--- config.mk ---
export PLATFORM = ihp-sg13g2
export DESIGN_NAME = pulse_conditioner
export DESIGN_NICKNAME = d
export VERILOG_FILES = /design/src/rtl/pulse_conditioner.sv
export SDC_FILE = /design/constraint.sdc
export NUM_CORES = 1
export LEC_CHECK = 0
export CAP_MARGIN = 20
export CORE_ASPECT_RATIO = 0.5
export CORE_MARGIN = 20
export CORE_UTILIZATION = 30
export DETAILED_ROUTE_END_ITERATION = 7
export DONT_BUFFER_PORTS = 1
export GPL_TIMING_DRIVEN = 0
export PLACE_DENSITY_LB_ADDON = 0.15
export SLEW_MARGIN = 20
export SYNTH_ARGS = -nofsm -noshare
export SYNTH_HDL_FRONTEND = slang
export SYNTH_SLANG_ARGS = --single-unit
--- constraint.sdc ---
create_clock -name clk -period 2.4 [get_ports clk]
set_clock_uncertainty 0.1 [all_clocks]
set_input_delay 0 -clock clk [delete_from_list [all_inputs] [get_ports clk]]
set_output_delay 0 -clock clk [all_outputs]
set_load 0.05 [all_outputs]
--- src/rtl/pulse_conditioner.sv ---
`default_nettype none
// ============================================================================
//  Module   : pulse_conditioner
//  Brief    : Synchronises, debounces and shapes a raw asynchronous pulse
//             source into fixed-width single-domain pulses, and keeps
//             saturating glitch / drop statistics.
//  Revision : 1.0 - initial release
// ============================================================================
module pulse_conditioner #(
   parameter int SYNC_STAGES     = 2,
   parameter int DEBOUNCE_CYCLES = 16,
   parameter int PULSE_WIDTH     = 4,
   parameter int GLITCH_WIDTH    = 8
) (
   input  logic                    clk,
   input  logic                    reset,
   input  logic                    raw_in,
   input  logic                    enable,
   output logic                    pulse_out,
   output logic                    level_out,
   output logic [GLITCH_WIDTH-1:0] glitch_count,
   output logic [GLITCH_WIDTH-1:0] drop_count
);

   localparam int DB_W = $clog2(DEBOUNCE_CYCLES + 1);
   localparam int PW_W = $clog2(PULSE_WIDTH + 1);

   // The confirm state is left on the sample that would bring the count to
   // DEBOUNCE_CYCLES, so the comparison is against DEBOUNCE_CYCLES-1.
   localparam logic [DB_W-1:0]         DB_LAST  = DB_W'(DEBOUNCE_CYCLES - 1);
   localparam logic [DB_W-1:0]         DB_ONE   = DB_W'(1);
   localparam logic [PW_W-1:0]         PW_LOAD  = PW_W'(PULSE_WIDTH);
   localparam logic [PW_W-1:0]         PW_ONE   = PW_W'(1);
   localparam logic [GLITCH_WIDTH-1:0] CNT_ONE  = GLITCH_WIDTH'(1);
   localparam logic [GLITCH_WIDTH-1:0] CNT_SAT  = '1;

   typedef enum logic [1:0] {
      ST_LOW          = 2'd0,
      ST_CONFIRM_HIGH = 2'd1,
      ST_HIGH         = 2'd2,
      ST_CONFIRM_LOW  = 2'd3
   } state_t;

   logic [SYNC_STAGES-1:0] sync_q;
   logic                   s_in;
   state_t                 state;
   state_t                 state_next;
   logic [DB_W-1:0]        db_cnt;
   logic [DB_W-1:0]        db_cnt_next;
   logic                   glitch_evt;
   logic                   qual_rise;
   logic [PW_W-1:0]        pcnt;
   logic [PW_W-1:0]        pcnt_next;
   logic                   drop_evt;

   // Multi-flop synchroniser; raw_in enters at bit 0, s_in is the last stage.
   always_ff @(posedge clk or posedge reset) begin
      if (reset) sync_q <= '0;
      else       sync_q <= {sync_q[SYNC_STAGES-2:0], raw_in};
   end

   assign s_in = sync_q[SYNC_STAGES-1];

   // Debounce FSM state, debounce counter and registered level.
   always_ff @(posedge clk or posedge reset) begin
      if (reset) begin
         state     <= ST_LOW;
         db_cnt    <= '0;
         level_out <= 1'b0;
      end else begin
         state     <= state_next;
         db_cnt    <= db_cnt_next;
         level_out <= (state_next == ST_HIGH) || (state_next == ST_CONFIRM_LOW);
      end
   end

   // Next-state logic; entering a confirm state counts the first differing sample.
   always_comb begin
      state_next  = state;
      db_cnt_next = db_cnt;
      glitch_evt  = 1'b0;
      qual_rise   = 1'b0;
      if (s_in != level_out) db_cnt_next = db_cnt + DB_ONE;
      case (state)
         ST_LOW: begin
            if (s_in) begin
               if (DEBOUNCE_CYCLES == 1) begin
                  state_next  = ST_HIGH;
                  db_cnt_next = '0;
                  qual_rise   = 1'b1;
               end else begin
                  state_next  = ST_CONFIRM_HIGH;
                  db_cnt_next = DB_ONE;
               end
            end
         end
         ST_CONFIRM_HIGH: begin
            if (!s_in) begin
               state_next  = ST_LOW;
               db_cnt_next = '0;
               glitch_evt  = 1'b1;
            end else if (db_cnt == DB_LAST) begin
               state_next  = ST_HIGH;
               db_cnt_next = '0;
               qual_rise   = 1'b1;
            end
         end
         ST_HIGH: begin
            if (!s_in) begin
               if (DEBOUNCE_CYCLES == 1) begin
                  state_next  = ST_LOW;
                  db_cnt_next = '0;
               end else begin
                  state_next  = ST_CONFIRM_LOW;
                  db_cnt_next = DB_ONE;
               end
            end
         end
         ST_CONFIRM_LOW: begin
            if (s_in) begin
               state_next  = ST_HIGH;
               db_cnt_next = '0;
               glitch_evt  = 1'b1;
            end else if (db_cnt == DB_LAST) begin
               state_next  = ST_LOW;
               db_cnt_next = '0;
            end
         end
         default: begin
            state_next  = ST_LOW;
            db_cnt_next = '0;
         end
      endcase
   end

   // Pulse down-counter: a rise only loads when idle and enabled, otherwise it
   // is dropped; the counter is sampled before its own decrement.
   always_comb begin
      pcnt_next = pcnt;
      drop_evt  = 1'b0;
      if (qual_rise && enable && (pcnt == '0)) begin
         pcnt_next = PW_LOAD;
      end else begin
         if (qual_rise)    drop_evt  = 1'b1;
         if (pcnt != '0)   pcnt_next = pcnt - PW_ONE;
      end
   end

   // Pulse counter and registered pulse output.
   always_ff @(posedge clk or posedge reset) begin
      if (reset) begin
         pcnt      <= '0;
         pulse_out <= 1'b0;
      end else begin
         pcnt      <= pcnt_next;
         pulse_out <= (pcnt_next != '0);
      end
   end

   // Saturating count of aborted level changes.
   always_ff @(posedge clk or posedge reset) begin
      if (reset)                                    glitch_count <= '0;
      else if (glitch_evt && glitch_count != CNT_SAT) glitch_count <= glitch_count + CNT_ONE;
   end

   // Saturating count of qualified rises that produced no pulse.
   always_ff @(posedge clk or posedge reset) begin
      if (reset)                                drop_count <= '0;
      else if (drop_evt && drop_count != CNT_SAT) drop_count <= drop_count + CNT_ONE;
   end

endmodule
`default_nettype wire
==> out/metrics.csv <==
stage,metric,value,unit
worst_setup_path,worstPathCellList,"xor2_1, or4_1, nor2_1, mux2_1",
global_route,antenna_found_initial,0,
cts,post-cts-setup-buffers,0,
cells_and_area,final_common_cell,dfrbpq_1,
sta,rsz0062_at_grt,false,
floorplan,core.rowCount,16,
global_route,grt_use_total,0.0342,
worst_setup_path,r2r_cells,4,
power_and_ir_drop,finalPower,1160,uW
worst_setup_path,path_depth,4,
logic_synthesis,syn_avg_cell_area,18.8,um^2
worst_setup_path,start_kind,register,
logic_synthesis,synth-seq-area-share,0.587,
global_route,grt_max_degree,9,
floorplan,tap_cells,0,
logic_synthesis,ys_top_cells_by_area,"dfrbpq_1 (59%), mux2_1 (6.0%), nand2_1 (4.5%), o21ai_1 (3.7%), xor2_1 (3.6%)",
cts,cts.sinks,29,
flow_run,drv_cap,0,
placed_design,dpl_cell_area,0.00245,mm^2
run_status,status,"complete, no violations",
sta,slew_headroom,0.872,
cells_and_area,final_cell_mix,"dfrbpq_1 (29), nand2_1 (15), inv_1 (13)",
floorplan,die-width,167,um
worst_setup_path,worstReg2RegEnd,glitch_count[6],
floorplan,initial_core_util,0.316,
cells_and_area,antennaDiodeCount,0,
cts,cts_tree,built,
sta,drv_fanout,0,
logic_synthesis,synth_top_cell_area_share,0.587,
cts,cts_root_buffer,buf_4,
worst_setup_path,cp_slowest_stage_delay,0.37,ns
power_and_ir_drop,power_density,443,mW/mm^2
sta,min_period,1.43,ns
worst_setup_path,reg2reg_slack,0.97,ns
worst_setup_path,worstPathRequired,2.41,ns
floorplan,fp.dieH,104,um
worst_setup_path,crit_arrival,1.44,ns
sta,fin_tns_setup,0,ns
route,drc,0,
floorplan,die_area,0.0173,mm^2
logic_synthesis,syn_inst,129,
cts,cts-htree-levels,3,
sta,timing.final.crit_share,0.595,
route,drt-pass1-iter-count,2,
min_path,hp-class,in -> reg,
worst_setup_path,path_class,reg -> reg,
cts,clock_path_buffers,2,
worst_setup_path,cpLargestDelayFamily,simple AND/OR/NAND/NOR gates,
worst_setup_path,slowest_stage,dfrbpq_1,
route,routedWlPerCell,26.0,um
global_route,grt_pass1_wl,6360,um
logic_synthesis,synth_warnings,1,
cts,path_clk_slew,0.04,ns
route,drt_iter0_drc,33,
cells_and_area,multi_input_area,938,um^2
cts,cts_buffers,9,
placed_design,hpwl,2870,um
route,wirelength,3830,um
worst_setup_path,setup.worst_path.end_class,register,
placed_design,io_buffers,0,
sta,worst_pin_slew,0.322,ns
sta,fmax,0.700,GHz
logic_synthesis,synth-seq-cells,29,
sta,finalHoldViolCount,0,
route,num_vias,928,
power_and_ir_drop,leakagePower,0.324,uW
cells_and_area,fin_nets,150,
cells_and_area,fill_cells,497,
route,viasPerCell,6.31,
floorplan,io_pins,22,
cells_and_area,drive_above_1_share,0.0680,
floorplan,core,0.00766,mm^2
worst_setup_path,crit_end,glitch_count[6],
global_route,overflow,0,
placed_design,place.gp.congestion,0.478,
cells_and_area,area_delta_synth_final,8.62,%
logic_synthesis,synth_area,0.00242,mm^2
cts,clkLatencyLatePin,0.22,ns
cells_and_area,regArea,0.00142,mm^2
worst_setup_path,reg2reg_from,state[1],
worst_setup_path,timing.critical_path.buf_inv,0,
global_route,grt_pass1_vias,1004,
logic_synthesis,syn-num-nets,133,
power_and_ir_drop,ir_drop,3.72,mV
worst_setup_path,cp-startpoint,state[1],
cells_and_area,fin_area,0.00263,mm^2
route,ant_nets,0,
sta,setup_viol,0,
worst_setup_path,critPathMaxFanout,7,
logic_synthesis,ys_types,21,
logic_synthesis,synth_top_cell_by_area,dfrbpq_1,
sta,drv_slew,0,
## worst min-delay path by stage
stage | startpoint | to | slack, ns | depth (start not counted)
finish | enable | drop_count[0] | 0.04 | 4
detailed placement | raw_in | sync_q[0] | -0.07 | 0
global route | raw_in | sync_q[0] | 0.06 | 1
floorplan | raw_in | sync_q[0] | -0.07 | 0
CTS | enable | pcnt[2] | 0.04 | 4
global placement | raw_in | sync_q[0] | -0.07 | 0
## flip-flops by register name, summed over array words and instances (netlist names)
register and cells:
pulse_out 1, db_cnt 5, glitch_count 8, drop_count 8
state 2, sync_q 2, pcnt 3
## report_power, final
part	internal, uW	switching (uW)
sequential	721	114
clock	140	119
combinational	34.4	34.8
## metrics by stage
step                      cells  hold WS, ns   util  worst slack (ns)
final                       147       0.0442  0.343             0.971
after global routing        147       0.0553  0.343             0.842
after CTS                   147       0.0440  0.343             0.949
after detailed placement    133      -0.0675  0.320             0.957
after global placement      129      -0.0675  0.316             0.969
after floorplan             129      -0.0678      -              1.12
## cells by family (layout without fill, tap and decap cells)
kind of cell | after synthesis | count (layout) | synth area share
multiplexers | 8 | 8 | 0.0600
AND/OR/NAND/NOR | 57 | 57 | 0.215
flip-flops | 29 | 29 | 0.587
AO/OA/AOI/OAI | 14 | 14 | 0.0525
XOR/XNOR | 10 | 10 | 0.0600
buffers and inverters | 11 | 29 | 0.0255
## area by class of cell
type                            instances  area share
Sequential cell                        29       0.540
Multi-Input combinational cell         89       0.357
Clock buffer                            9      0.0497
Timing Repair Buffer                    6      0.0235
Inverter                               10      0.0207
Clock inverter                          3     0.00621
Buffer                                  1     0.00276
## worst register-to-register path: cells and delay by family (launching register included)
family / cells / stage delay [ns]
DFF: 1 / 0.37
xor gates and xnor gates: 1 / 0.31
muxes: 1 / 0.17
and+or+nand+nor: 2 / 0.38
## layer usage
metal,wire (um),vias to the layer above,track usage
Metal4,7,0,0
Metal1,-,503,-
Metal5,0,-,0
Metal2,1940,421,0.0813
Metal3,1870,4,0.0584
## repair_timing
item | 4_1_cts | 5_1_grt
hold buffers | 2 | 0
hold endpoints to repair | 2 | 0
resized for setup | 0 | 0
endpoints found under the setup margin | 0 | 0
## Yosys cell counts
master and n:
and2_1 4, nor3_1 4, inv_1 10, nor2b_1 1, buf_1 1, nand4_1 7, nor2_1 7, a21oi_1 4
o21ai_1 10, nor4_2 1, nand3_1 9, nand2_1 15, mux2_1 8, xnor2_1 4, nand2b_1 4, nor4_1 2
and4_1 1, nand3b_1 1, dfrbpq_1 29, or4_1 1, xor2_1 6
(Power assumes the default switching activity.)
